**src/rtl/pwm_hue_sequencer_pkg.sv**
```systemverilog
// Shared PWM definitions: sector type, hue wheel size and the duty width helper
// used by the sequencer and by the pwm channel instances.
package pwm_pkg;

  typedef logic [2:0] sector_t;

  localparam int unsigned NUM_SECTORS = 6;

  function automatic int unsigned duty_w(input int unsigned interval);
    return $clog2(interval);
  endfunction

endpackage

```
**src/rtl/pwm_period_timer.sv**
```systemverilog
// Free-running PWM period counter; period_tick marks the last clock of each period
// so consumers can update registers exactly on the period boundary.
module pwm_period_timer #(
  parameter int unsigned PWM_INTERVAL = 12000
) (
  input  logic clk,
  input  logic rst_n,
  output logic period_tick
);

  localparam int unsigned CW = (PWM_INTERVAL > 1) ? $clog2(PWM_INTERVAL) : 1;
  localparam logic [CW-1:0] PCNT_LAST = CW'(PWM_INTERVAL - 1);

  logic [CW-1:0] pcnt_q, pcnt_d;

  always_comb begin
    pcnt_d = pcnt_q + 1'b1;
    if (pcnt_q == PCNT_LAST) begin
      pcnt_d = '0;
    end
  end

  always_ff @(posedge clk) begin
    if (!rst_n) begin
      pcnt_q <= '0;
    end else begin
      pcnt_q <= pcnt_d;
    end
  end

  assign period_tick = (pcnt_q == PCNT_LAST);

endmodule

```
**src/rtl/pwm_hue_sequencer.sv**
```systemverilog
// Walks R/G/B duties around a six-sector hue wheel, updating duties and hue
// state only on PWM period boundaries so no channel emits a truncated pulse.
module pwm_hue_sequencer
  import pwm_pkg::*;
#(
  parameter int unsigned PWM_INTERVAL = 12000,
  parameter int unsigned STEP_PERIODS = 10,
  parameter int unsigned STEP_SIZE    = 100,
  localparam int unsigned DW          = duty_w(PWM_INTERVAL)
) (
  input  logic          clk,
  input  logic          rst_n,
  input  logic          enable,
  input  logic          restart,
  output logic [DW-1:0] red_duty,
  output logic [DW-1:0] green_duty,
  output logic [DW-1:0] blue_duty,
  output logic [2:0]    sector,
  output logic          period_tick,
  output logic          wrap
);

  localparam int unsigned SW = (STEP_PERIODS > 1) ? $clog2(STEP_PERIODS) : 1;
  localparam logic [DW-1:0] FULL     = DW'(PWM_INTERVAL - 1);
  localparam logic [DW:0]   STEP     = (DW + 1)'(STEP_SIZE);
  localparam logic [SW-1:0] SCNT_LAST = SW'(STEP_PERIODS - 1);
  localparam sector_t       SEC_LAST = sector_t'(NUM_SECTORS - 1);

  sector_t       sector_q, sector_d;
  logic [DW-1:0] ramp_q, ramp_d;
  logic [SW-1:0] scnt_q, scnt_d;
  logic          pend_q, pend_d;
  logic          wrap_q, wrap_d;
  logic [DW-1:0] red_q, red_d;
  logic [DW-1:0] green_q, green_d;
  logic [DW-1:0] blue_q, blue_d;

  logic [DW-1:0] map_r, map_g, map_b;
  logic [DW:0]   ramp_sum;
  logic [DW-1:0] ramp_sat;

  pwm_period_timer #(
    .PWM_INTERVAL(PWM_INTERVAL)
  ) u_timer (
    .clk        (clk),
    .rst_n      (rst_n),
    .period_tick(period_tick)
  );

  // One extra bit keeps ramp + STEP from wrapping before the clamp to FULL.
  assign ramp_sum = {1'b0, ramp_q} + STEP;
  assign ramp_sat = (ramp_sum > {1'b0, FULL}) ? FULL : ramp_sum[DW-1:0];

  always_comb begin
    map_r = '0;
    map_g = '0;
    map_b = '0;
    case (sector_q)
      3'd0: begin
        map_r = FULL;
        map_g = ramp_q;
      end
      3'd1: begin
        map_r = FULL - ramp_q;
        map_g = FULL;
      end
      3'd2: begin
        map_g = FULL;
        map_b = ramp_q;
      end
      3'd3: begin
        map_g = FULL - ramp_q;
        map_b = FULL;
      end
      3'd4: begin
        map_r = ramp_q;
        map_b = FULL;
      end
      3'd5: begin
        map_r = FULL;
        map_b = FULL - ramp_q;
      end
      default: begin
        map_r = FULL;
      end
    endcase
  end

  always_comb begin
    sector_d = sector_q;
    ramp_d   = ramp_q;
    scnt_d   = scnt_q;
    pend_d   = pend_q | restart;
    wrap_d   = 1'b0;
    red_d    = red_q;
    green_d  = green_q;
    blue_d   = blue_q;

    if (period_tick) begin
      // Duties reflect the state held through the period that is ending.
      red_d   = map_r;
      green_d = map_g;
      blue_d  = map_b;
      pend_d  = 1'b0;
      if (pend_q || restart) begin
        sector_d = '0;
        ramp_d   = '0;
        scnt_d   = '0;
      end else if (enable) begin
        if (scnt_q == SCNT_LAST) begin
          scnt_d = '0;
          if (ramp_q == FULL) begin
            ramp_d = '0;
            if (sector_q == SEC_LAST) begin
              sector_d = '0;
              wrap_d   = 1'b1;
            end else begin
              sector_d = sector_q + 3'd1;
            end
          end else begin
            ramp_d = ramp_sat;
          end
        end else begin
          scnt_d = scnt_q + 1'b1;
        end
      end
    end
  end

  always_ff @(posedge clk) begin
    if (!rst_n) begin
      sector_q <= '0;
      ramp_q   <= '0;
      scnt_q   <= '0;
      pend_q   <= 1'b0;
      wrap_q   <= 1'b0;
      red_q    <= '0;
      green_q  <= '0;
      blue_q   <= '0;
    end else begin
      sector_q <= sector_d;
      ramp_q   <= ramp_d;
      scnt_q   <= scnt_d;
      pend_q   <= pend_d;
      wrap_q   <= wrap_d;
      red_q    <= red_d;
      green_q  <= green_d;
      blue_q   <= blue_d;
    end
  end

  assign red_duty   = red_q;
  assign green_duty = green_q;
  assign blue_duty  = blue_q;
  assign sector     = sector_q;
  assign wrap       = wrap_q;

endmodule
```
**config.mk**
```make
export PLATFORM = ihp-sg13g2
export DESIGN_NAME = pwm_hue_sequencer
export DESIGN_NICKNAME = d
export VERILOG_FILES = /design/src/rtl/pwm_hue_sequencer_pkg.sv /design/src/rtl/pwm_period_timer.sv /design/src/rtl/pwm_hue_sequencer.sv
export SDC_FILE = /design/constraint.sdc
export NUM_CORES = 1
export LEC_CHECK = 0
export BUFFER_PORTS_ARGS = -buffer_cell sg13g2_buf_4
export CAP_MARGIN = 20
export CORE_ASPECT_RATIO = 1.5
export CORE_MARGIN = 20
export CORE_UTILIZATION = 50
export CTS_CLUSTER_SIZE = 7
export DETAILED_ROUTE_END_ITERATION = 10
export GPL_ROUTABILITY_DRIVEN = 1
export PLACE_DENSITY = 0.71
export SETUP_SLACK_MARGIN = 0.15
export SLEW_MARGIN = 10
export SYNTH_ARGS = -nofsm -noshare
export SYNTH_HDL_FRONTEND = slang
export SYNTH_HIERARCHICAL = 1
export SYNTH_SLANG_ARGS = --single-unit
```
**constraint.sdc**
```tcl
create_clock -name clk -period 1.6 [get_ports clk]
set_clock_uncertainty 0.05 [all_clocks]
set_input_delay 0.16 -clock clk [delete_from_list [all_inputs] [get_ports clk]]
set_output_delay 0.16 -clock clk [all_outputs]
set_load 0.02 [all_outputs]
```
==> impl_metrics.json, run 1 <==
{
  "drive_gt1_share_pct": 16.0,
  "metal4_length_mm": 1.48,
  "clockRootBuffer": "buf_8",
  "io_pins": 51,
  "nNetsFinal": 715,
  "cts_hold_buffers": 0,
  "initial_core_util_pct": 51.6,
  "cts_tree": "built",
  "critPathBufInv": 2,
  "drv_cap": 0,
  "row_count": 40,
  "final_cell_mix": "buf_1 (80), tiehi (75), dfrbpq_1 (69)",
  "syn_inst": 533,
  "layout_setup_ws_ns": 0.0201,
  "grt_setup_unrepaired": "yes",
  "ant_nets": 0,
  "leakagePower_uw": 0.384,
  "htreeDepth": 4,
  "critical_path_required_ns": 1.72,
  "grt_max_degree": 17,
  "antenna_cells": 0,
  "drv_fanout": 1,
  "drt_wl_total_mm": 17.4,
  "ys_warn_count": 4,
  "syn_area_mm2": 0.00806,
  "violations": "max-fanout violations",
  "fp.dieArea_mm2": 0.0281,
  "synth_cell_type_count": 36,
  "place_congestion": 0.492,
  "end_kind": "flop",
  "avgSynthCellArea_um2": 15.1,
  "metal2_usage_pct": 22.7,
  "track_usage_pct": 8.64,
  "area_growth_pct": 28.6,
  "peakVddDrop_mv": 7.69,
  "hold_path_depth": 3,
  "cts.sinks": 75,
  "rr_worst_depth": 10,
  "hold_viol_final": 0,
  "arrival_ns": 1.70,
  "clkLatencyLatePin_ns": 0.30,
  "worstSetupPathDepth": 10,
  "p_per_area_mw_per_mm2": 469,
  "slowest_stage": "and4_2",
  "drt-initial-drc-count": 290,
  "tap_cells": 0,
  "clock_tree.buffer_depth": 2,
  "metal3WireLength_mm": 6.67,
  "gr-total-overflow": 0,
  "seq_area_frac_synth_pct": 45.6,
  "max_slew.worst_pin.slew_ns": 0.351,
  "critical_path_class": "reg -> reg",
  "startpoint_type": "flop",
  "drc": 0,
  "setup_viol_count_final": 0,
  "cpPeakStageDelay_ns": 0.22,
  "path_delay_family": "simple AND/OR/NAND/NOR gates",
  "dieHeight_um": 195,
  "totalPowerFinal_uw": 4850,
  "pre_cts_ws_ns": -0.0313,
  "grt_pass1_vias": 4131,
  "coreArea_mm2": 0.0156,
  "status": "finished, violations left",
  "clkTransAtPathRegs_ns": 0.03,
  "slew_viol_final": 0,
  "grt_busiest_layer": "Metal2",
  "relSlewSlack_pct": 86.0,
  "cts_buffers": 17,
  "synth-seq-cells": 75,
  "min_period_ns": 1.58,
  "metal3_usage_pct": 12.1,
  "wl_per_cell_um": 24.0,
  "port-buffer-count": 50,
  "use_metal4_pct": 0.926,
  "post_drt_via_cell_ratio": 5.96,
  "die_w_um": 144,
  "dr.pass1.iters": 4,
  "fillCellCount": 813,
  "vias": 4318,
  "critPathMaxFanout": 7,
  "post-dp-hpwl_mm": 13.6,
  "crit_chain": "nand4_1, nor4_2, and4_2, nand2_2, nor2_2, nand3b_1, buf_4, buf_8, a21o_1, o21ai_1",
  "min_path_type": "in -> reg",
  "final.period_utilization_pct": 98.7,
  "wl_metal2_mm": 9.23,
  "antenna_found_initial": 0,
  "mostFrequentLayoutCell": "buf_1",
  "grt_pass1_wl_mm": 27.0,
  "max_freq_ghz": 0.633
}
-- worst register-to-register path, stage by stage (launching register included) --
cell      delay [ns]
dfrbpq_2        0.19
nand4_1         0.19
nor4_2          0.20
and4_2          0.22
nand2_2         0.07
nor2_2          0.06
nand3b_1        0.13
buf_4           0.13
buf_8           0.08
a21o_1          0.10
o21ai_1         0.04
-- Yosys cell counts (all sizes together) --
| cell | instances | area share [%] |
|---|---|---|
| and3 | 4 | 0.63 |
| and4 | 2 | 0.38 |
| o21ai | 60 | 6.8 |
| a21oi | 45 | 5.1 |
| tiehi | 2 | 0.18 |
| xor2 | 4 | 0.72 |
| or2 | 8 | 0.90 |
| a221oi | 15 | 2.7 |
| nand2b | 7 | 0.79 |
| nand3 | 16 | 1.8 |
| and2 | 12 | 1.4 |
| a21o | 15 | 2.4 |
| nor4 | 8 | 1.1 |
| inv | 18 | 1.2 |
| nor2b | 10 | 1.1 |
| xnor2 | 15 | 2.7 |
| nor2 | 63 | 5.8 |
| nand2 | 59 | 5.4 |
| buf | 48 | 7.4 |
| or3 | 1 | 0.18 |
| a22oi | 4 | 0.54 |
| nand4 | 10 | 1.4 |
| nand3b | 2 | 0.32 |
| or4 | 1 | 0.18 |
| dfrbpq | 75 | 46 |
| nor3 | 29 | 3.4 |
-- logic make-up after synthesis --
logic type | after synthesis | share of synthesized area [%]
other | 2 | 0.180
buffers and inverters | 66 | 8.67
AOI/OAI and AO/OA | 139 | 17.5
xor gates and xnor gates | 19 | 3.42
and+or+nand+nor | 232 | 24.6
DFF | 75 | 45.6
-- report_power, final --
part,switching [uW],internal (uW),total (uW)
sequential,2.95,2550,2550
clock,651,1580,2230
combinational,57.6,17.2,74.8
-- stage by stage --
stage	hold slack (ns)	utilization (%)	std cells	area, um2	TNS (ns)
finish	0.0315	66.4	724	10400	0
detailed placement	0.233	59.7	680	9320	-0.0571
CTS	0.0139	66.1	722	10300	0
floorplan	0.197	-	606	8680	-1.03
global route	0.0320	66.4	724	10400	-1.94
global placement	0.226	59.7	680	9320	0
-- layout make-up --
cell class | count | area (um2) | share of cell area [%]
clock buffers | 27 | 822 | 7.93
multi-input cells | 390 | 3770 | 36.4
tie cells | 75 | 544 | 5.25
clock inverters | 5 | 27.2 | 0.263
inverters | 18 | 99.8 | 0.963
repair buffers | 134 | 1410 | 13.6
flip-flops and latches | 75 | 3690 | 35.6
-- registers in the layout, summed over array words and instances, names as in the netlist --
register	count
sector	3
wrap	1
scnt_q	4
ramp_q	13
u_timer/pcnt_q	14
green_duty	13
red_duty	13
blue_duty	13
pend_q	1
-- worst paths after layout --
kind / from / end / slack (ns)
hold / removal: rst_n / blue_duty[10] / 0.03
setup reg to reg: u_timer/pcnt_q[3] / ramp_q[2] / 0.02
setup / recovery: u_timer/pcnt_q[3] / ramp_q[2] / 0.02
hold reg to reg: green_duty[2] / green_duty[2] / 0.24
-- timing repair --
action	in CTS	in global routing
setup buffers	10	2
pin swaps	6	3
gates cloned	0	0
endpoints found under the setup margin	57	59
resized for setup	15	7
-- per-layer routing --
| metal | vias to the layer above | part of all wire (%) |
|---|---|---|
| Metal1 | 2193 | - |
| Metal2 | 1911 | 53 |
| Metal3 | 210 | 38 |
| Metal4 | 4 | 8.5 |
| Metal5 | - | 0.13 |
Note: power is estimated with default switching activity, not from simulation.
==> run 2: changes to the inputs <==
PLACE_DENSITY = 0.68   (was 0.71)
SETUP_SLACK_MARGIN = 0.2   (was 0.15)
clock period = 1.5 ns   (was 1.6 ns; I/O delays follow)
==> run 2 against run 1 <==
Routed wire length increased by 8.5%; largest cell class unchanged; clock power increased by 8%; the run ends with max-fanout violations, negative setup slack unresolved; sequential share of layout area decreased by 3.0 points; sequential cell count unchanged; combinational power increased by 24%; critical path type unchanged; total power increased by 7.3%; final cell count increased by 4.6%.
==> impl_metrics.json, run 2 (synthesis results as in run 1) <==
{
  "final.period_utilization_pct": 104,
  "post-dp-hpwl_mm": 14.2,
  "antenna_cells": 0,
  "cts_buffers": 17,
  "area_growth_pct": 40.3,
  "startpoint_type": "flop",
  "layout_setup_ws_ns": -0.0630,
  "drt-initial-drc-count": 386,
  "vias": 4633,
  "timing.hold.ws_ns": 0.0681,
  "fin_tns_setup_ns": -0.524,
  "ant_nets": 0,
  "r2r_slack_ns": -0.06,
  "pre_cts_ws_ns": -0.108,
  "violations": "max-fanout violations, negative setup slack",
  "grt_pass1_vias": 4444,
  "grt_max_degree": 17,
  "cts_tree": "built",
  "max_freq_ghz": 0.640,
  "place_congestion": 0.498,
  "min_path_type": "in -> reg",
  "clock_tree.buffer_depth": 2,
  "status": "finished, violations left",
  "tap_cells": 0,
  "io_pins": 51,
  "clockPowerShare_pct": 46.0,
  "rr_worst_depth": 9,
  "final_cell_mix": "buf_1 (89), tiehi (75), dfrbpq_1 (72)",
  "p_int_uw": 4420,
  "drv_fanout": 1,
  "fp.dieArea_mm2": 0.0281,
  "coreArea_mm2": 0.0156,
  "regMostFlops": "u_timer/pcnt_q",
  "row_count": 40,
  "track_usage_pct": 9.51,
  "clkTransAtPathRegs_ns": 0.03,
  "nNetsFinal": 748,
  "clkLatencyLatePin_ns": 0.30,
  "peakVddDrop_mv": 5.53,
  "critical_path_required_ns": 1.63,
  "post_drt_via_cell_ratio": 6.12,
  "pwr-share-seq_pct": 52.2,
  "drt_wl_total_mm": 18.9,
  "gr-total-overflow": 0,
  "drive_gt1_share_pct": 22.7,
  "dr.pass1.iters": 4,
  "p_sw_share_pct": 15.1,
  "relSlewSlack_pct": 85.5,
  "p_per_area_mw_per_mm2": 461,
  "p_sw_uw": 785,
  "combPwrFrac_pct": 1.8,
  "port-buffer-count": 50,
  "critPathLaunch": "u_timer/pcnt_q[9]",
  "grt_pass1_wl_mm": 29.8,
  "r2r-end": "ramp_q[6]",
  "max_slew.worst_pin.slew_ns": 0.365,
  "crit_path_end": "ramp_q[6]",
  "dieHeight_um": 195,
  "antenna_found_initial": 0,
  "arrival_ns": 1.69,
  "wl_per_cell_um": 24.9,
  "critPathMaxFanout": 7,
  "mostFrequentLayoutCell": "buf_1",
  "drv_cap": 0,
  "r2r_start": "u_timer/pcnt_q[9]",
  "htreeDepth": 4,
  "end_kind": "flop",
  "min_period_ns": 1.56,
  "grt_setup_unrepaired": "yes",
  "critical_path_class": "reg -> reg",
  "clockRootBuffer": "buf_8",
  "setup_viol_count_final": 15,
  "largest_register_ffs": 14,
  "drc": 0,
  "cts.sinks": 75,
  "die_w_um": 144,
  "hold_viol_final": 0,
  "slew_viol_final": 0,
  "initial_core_util_pct": 51.6,
  "leakagePower_uw": 0.356
}
-- run 2: cell count changes in the layout (fill, tap and decap cells not counted), moves of 5 or more --
| cell | change |
|---|---|
| nor2_1 | -8 |
| buf_16 | +9 |
| buf_8 | +10 |
| nand2_1 | -8 |
| buf_1 | +9 |
| nor3_1 | -10 |
| nor2_2 | +8 |
| nor3_2 | +10 |
| nand2_2 | +8 |
| buf_2 | +5 |
-- run 2: how the worst min path moves through the flow --
stage / start / endpoint / slack (ns) / depth (start not counted)
2_1_floorplan: rst_n / u_timer/pcnt_q[12] / 0.19 / 1
6_report: rst_n / ramp_q[0] / 0.07 / 3
4_1_cts: rst_n / ramp_q[0] / 0.06 / 3
3_3_place_gp: red_duty[4] / red_duty[4] / 0.22 / 2
5_1_grt: enable / scnt_q[0] / 0.06 / 4
3_5_place_dp: green_duty[2] / green_duty[2] / 0.23 / 2
-- run 2: layout make-up --
cell class / instances / area, um2
clock buffer: 27 / 822
clock inverter: 5 / 27.2
inverter: 18 / 112
multi-input combinational: 390 / 3960
tie: 75 / 544
fill: 718 / 4300
sequential: 75 / 3680
timing repair buffer: 167 / 2160
-- run 2: through the flow --
step / power, uW / std cells / util, % / instance area, um2
floorplan: 2800 / 606 / - / 8700
global placement: 2820 / 700 / 60.8 / 9490
detailed placement: 2820 / 700 / 60.8 / 9490
CTS: 5230 / 754 / 71.8 / 11200
global route: 5340 / 757 / 72.4 / 11300
finish: 5210 / 757 / 72.4 / 11300
-- run 2: critical path: stages, from the launching register on --
cell      delay, ns
dfrbpq_1       0.18
nand4_1        0.17
nor4_2         0.20
and4_2         0.22
nand2_2        0.07
nor2_2         0.07
nand3b_1       0.15
buf_4          0.13
o21ai_1        0.09
a21o_1         0.11
-- run 2: layer usage --
layer	up-vias	track usage [%]	routed length, um
Metal5	-	0	43
Metal4	10	1.26	1650
Metal3	225	12.6	7030
Metal2	2140	25.5	10200
Metal1	2258	-	-
-- run 2: power groups by stage --
stage / logic (uW) / clock network, uW / registers (uW)
2_1_floorplan: 53.3 / 0 / 2750
3_3_place_gp: 78.6 / 0 / 2740
3_5_place_dp: 79.4 / 0 / 2740
4_1_cts: 87.6 / 2430 / 2720
5_1_grt: 105 / 2520 / 2720
6_report: 92.9 / 2400 / 2720
-- run 2: timing repair --
action                                  CTS  global route
hold buffers                              0             0
cloned                                    0             0
endpoints found under the setup margin   69            72
setup buffers                            22             3
resized for setup                        91            12
pin swaps                                44             4
==> run 3: changes to the inputs <==
BUFFER_PORTS_ARGS = -buffer_cell sg13g2_buf_2   (was -buffer_cell sg13g2_buf_4)
CORE_UTILIZATION = 59   (was 50)
PLACE_DENSITY = 0.79   (was 0.68)
==> run 3 against run 2 <==
The flow still finishes with violations (max-fanout violations, negative setup slack); first-iteration DRC count grew 19%; clock power fell by 2%; via count is 0.26% higher; sequential power about the same; register-to-register slack better by 0.03 ns; worst hold slack got worse by 0.020 ns; worst setup slack better by 0.028 ns; highest routed layer unchanged; global-route usage is 0.87 points higher; sequential share of layout area rose by 2.1 points.
==> impl_metrics.json, run 3 (synthesis results as in run 1) <==
{
  "drv_cap": 0,
  "place_congestion": 0.512,
  "critPathLaunch": "u_timer/pcnt_q[5]",
  "arrival_ns": 1.65,
  "metal4_length_mm": 2.05,
  "htreeDepth": 4,
  "dr.pass1.iters": 4,
  "critPathMaxFanout": 4,
  "mostFrequentLayoutCell": "buf_1",
  "max_freq_ghz": 0.652,
  "relSlewSlack_pct": 85.5,
  "timing.hold.ws_ns": 0.0479,
  "leakagePower_uw": 0.242,
  "slowest_stage": "and4_2",
  "final_cells": 751,
  "largest_register_ffs": 14,
  "final_cell_mix": "buf_1 (93), tiehi (75), dfrbpq_1 (72)",
  "critPathBufInv": 4,
  "post_drt_via_cell_ratio": 6.19,
  "wl_metal2_mm": 9.68,
  "cts_buffers": 17,
  "grt_setup_unrepaired": "yes",
  "placedCellCount": 695,
  "clockRootBuffer": "buf_8",
  "dieHeight_um": 183,
  "pre_cts_ws_ns": -0.0520,
  "vias": 4645,
  "nNetsFinal": 744,
  "port-buffer-count": 50,
  "io_pins": 51,
  "path_common_cell": "buf_1",
  "post-route-util_pct": 79.8,
  "fillCellCount": 546,
  "grt_pass1_wl_mm": 28.5,
  "setup_viol_count_final": 11,
  "rr_worst_depth": 10,
  "slew_viol_final": 0,
  "final_area_mm2": 0.0106,
  "drt-initial-drc-count": 459,
  "track_usage_pct": 10.4,
  "grt_max_degree": 17,
  "startpoint_type": "flop",
  "regMostFlops": "u_timer/pcnt_q",
  "drc": 0,
  "drive_gt1_share_pct": 19.2,
  "min_path_type": "in -> reg",
  "antenna_found_initial": 0,
  "antenna_cells": 0,
  "cts.sinks": 75,
  "p_per_area_mw_per_mm2": 486,
  "hold_path_depth": 3,
  "initial_core_util_pct": 60.6,
  "hold_viol_final": 0,
  "max_slew.worst_pin.slew_ns": 0.364,
  "crit_chain": "inv_1, nand3_1, nor4_2, and4_2, buf_1, a22oi_1, buf_2, buf_1, o21ai_1, a21oi_1",
  "cts_hold_buffers": 0,
  "drv_fanout": 1,
  "hold_end": "ramp_q[10]",
  "fp.dieArea_mm2": 0.0248,
  "end_kind": "flop",
  "clock_tree.buffer_depth": 2,
  "r2r_start": "u_timer/pcnt_q[5]",
  "clkLatencyLatePin_ns": 0.29,
  "path_delay_family": "simple AND/OR/NAND/NOR gates",
  "r2r_slack_ns": -0.03,
  "cts_tree": "built",
  "clkTransAtPathRegs_ns": 0.03,
  "grt_pass1_vias": 4264,
  "die_w_um": 135,
  "post-dp-hpwl_mm": 13.4,
  "coreArea_mm2": 0.0133,
  "row_count": 37,
  "violations": "max-fanout violations, negative setup slack",
  "min_period_ns": 1.53,
  "wl_per_cell_um": 24.7,
  "holdCritStartpoint": "rst_n",
  "critical_path_required_ns": 1.62,
  "peakVddDrop_mv": 7.91,
  "final.period_utilization_pct": 102,
  "gr-total-overflow": 0,
  "place_area_mm2": 0.00916,
  "r2r-end": "ramp_q[5]",
  "status": "finished, violations left",
  "ant_nets": 0,
  "critical_path_class": "reg -> reg",
  "drt_wl_total_mm": 18.5,
  "layout_setup_ws_ns": -0.0348,
  "metal3WireLength_mm": 6.76,
  "area_growth_pct": 31.7,
  "tap_cells": 0,
  "cpPeakStageDelay_ns": 0.22
}
## run 3: cell count changes in the layout (fill, tap and decap cells not counted), sizes merged
| cell | previous run | this run |
|---|---|---|
| buf | 194 | 188 |
## run 3: metrics by stage
stage | setup TNS (ns) | total power (uW)
3_3_place_gp | -0.0335 | 2820
4_1_cts | -0.00734 | 5180
6_report | -0.192 | 5150
3_5_place_dp | -0.171 | 2820
2_1_floorplan | -2.56 | 2800
5_1_grt | -2.21 | 5290
## run 3: cell type report
type	count	area, um2	share of cell area (%)
timing repair buffer	163	1580	14.9
inverter	18	102	0.958
clock buffer	25	807	7.61
sequential	75	3680	34.7
tie	75	544	5.13
multi-input combinational	390	3870	36.5
clock inverter	5	27.2	0.256
## run 3: where the power goes
group          switching, uW  total [uW]  internal [uW]
Sequential              2.21        2720           2720
Clock                    683        2350           1660
Combinational           67.0        87.4           20.3
## run 3: worst max-delay path by stage
stage	end	slack (ns)	depth (start not counted)
2_1_floorplan	ramp_q[3]	-0.26	11
3_3_place_gp	ramp_q[11]	-0.03	9
3_5_place_dp	ramp_q[11]	-0.05	9
4_1_cts	ramp_q[3]	-0.004	10
5_1_grt	ramp_q[5]	-0.13	10
6_report	ramp_q[5]	-0.03	10
## run 3: what timing repair did
action / in CTS / in global routing
resized for setup: 46 / 16
setup buffers: 16 / 10
pin swaps: 25 / 10
setup endpoints to repair: 68 / 63
## run 3: per-layer routing
layer   up-vias  GRT usage, %  part of all wire (%)
Metal1     2243             -                     -
Metal2     2086          29.1                    52
Metal3      311          13.4                    37
Metal4        5         0.956                    11
Metal5        -             0                 0.081
## run 3: worst reg2reg max path: stages (launching register included)
cell      delay (ns)
dfrbpq_1        0.19
inv_1           0.07
nand3_1         0.11
nor4_2          0.16
and4_2          0.22
buf_1           0.10
a22oi_1         0.11
buf_2           0.14
buf_1           0.10
o21ai_1         0.09
a21oi_1         0.07
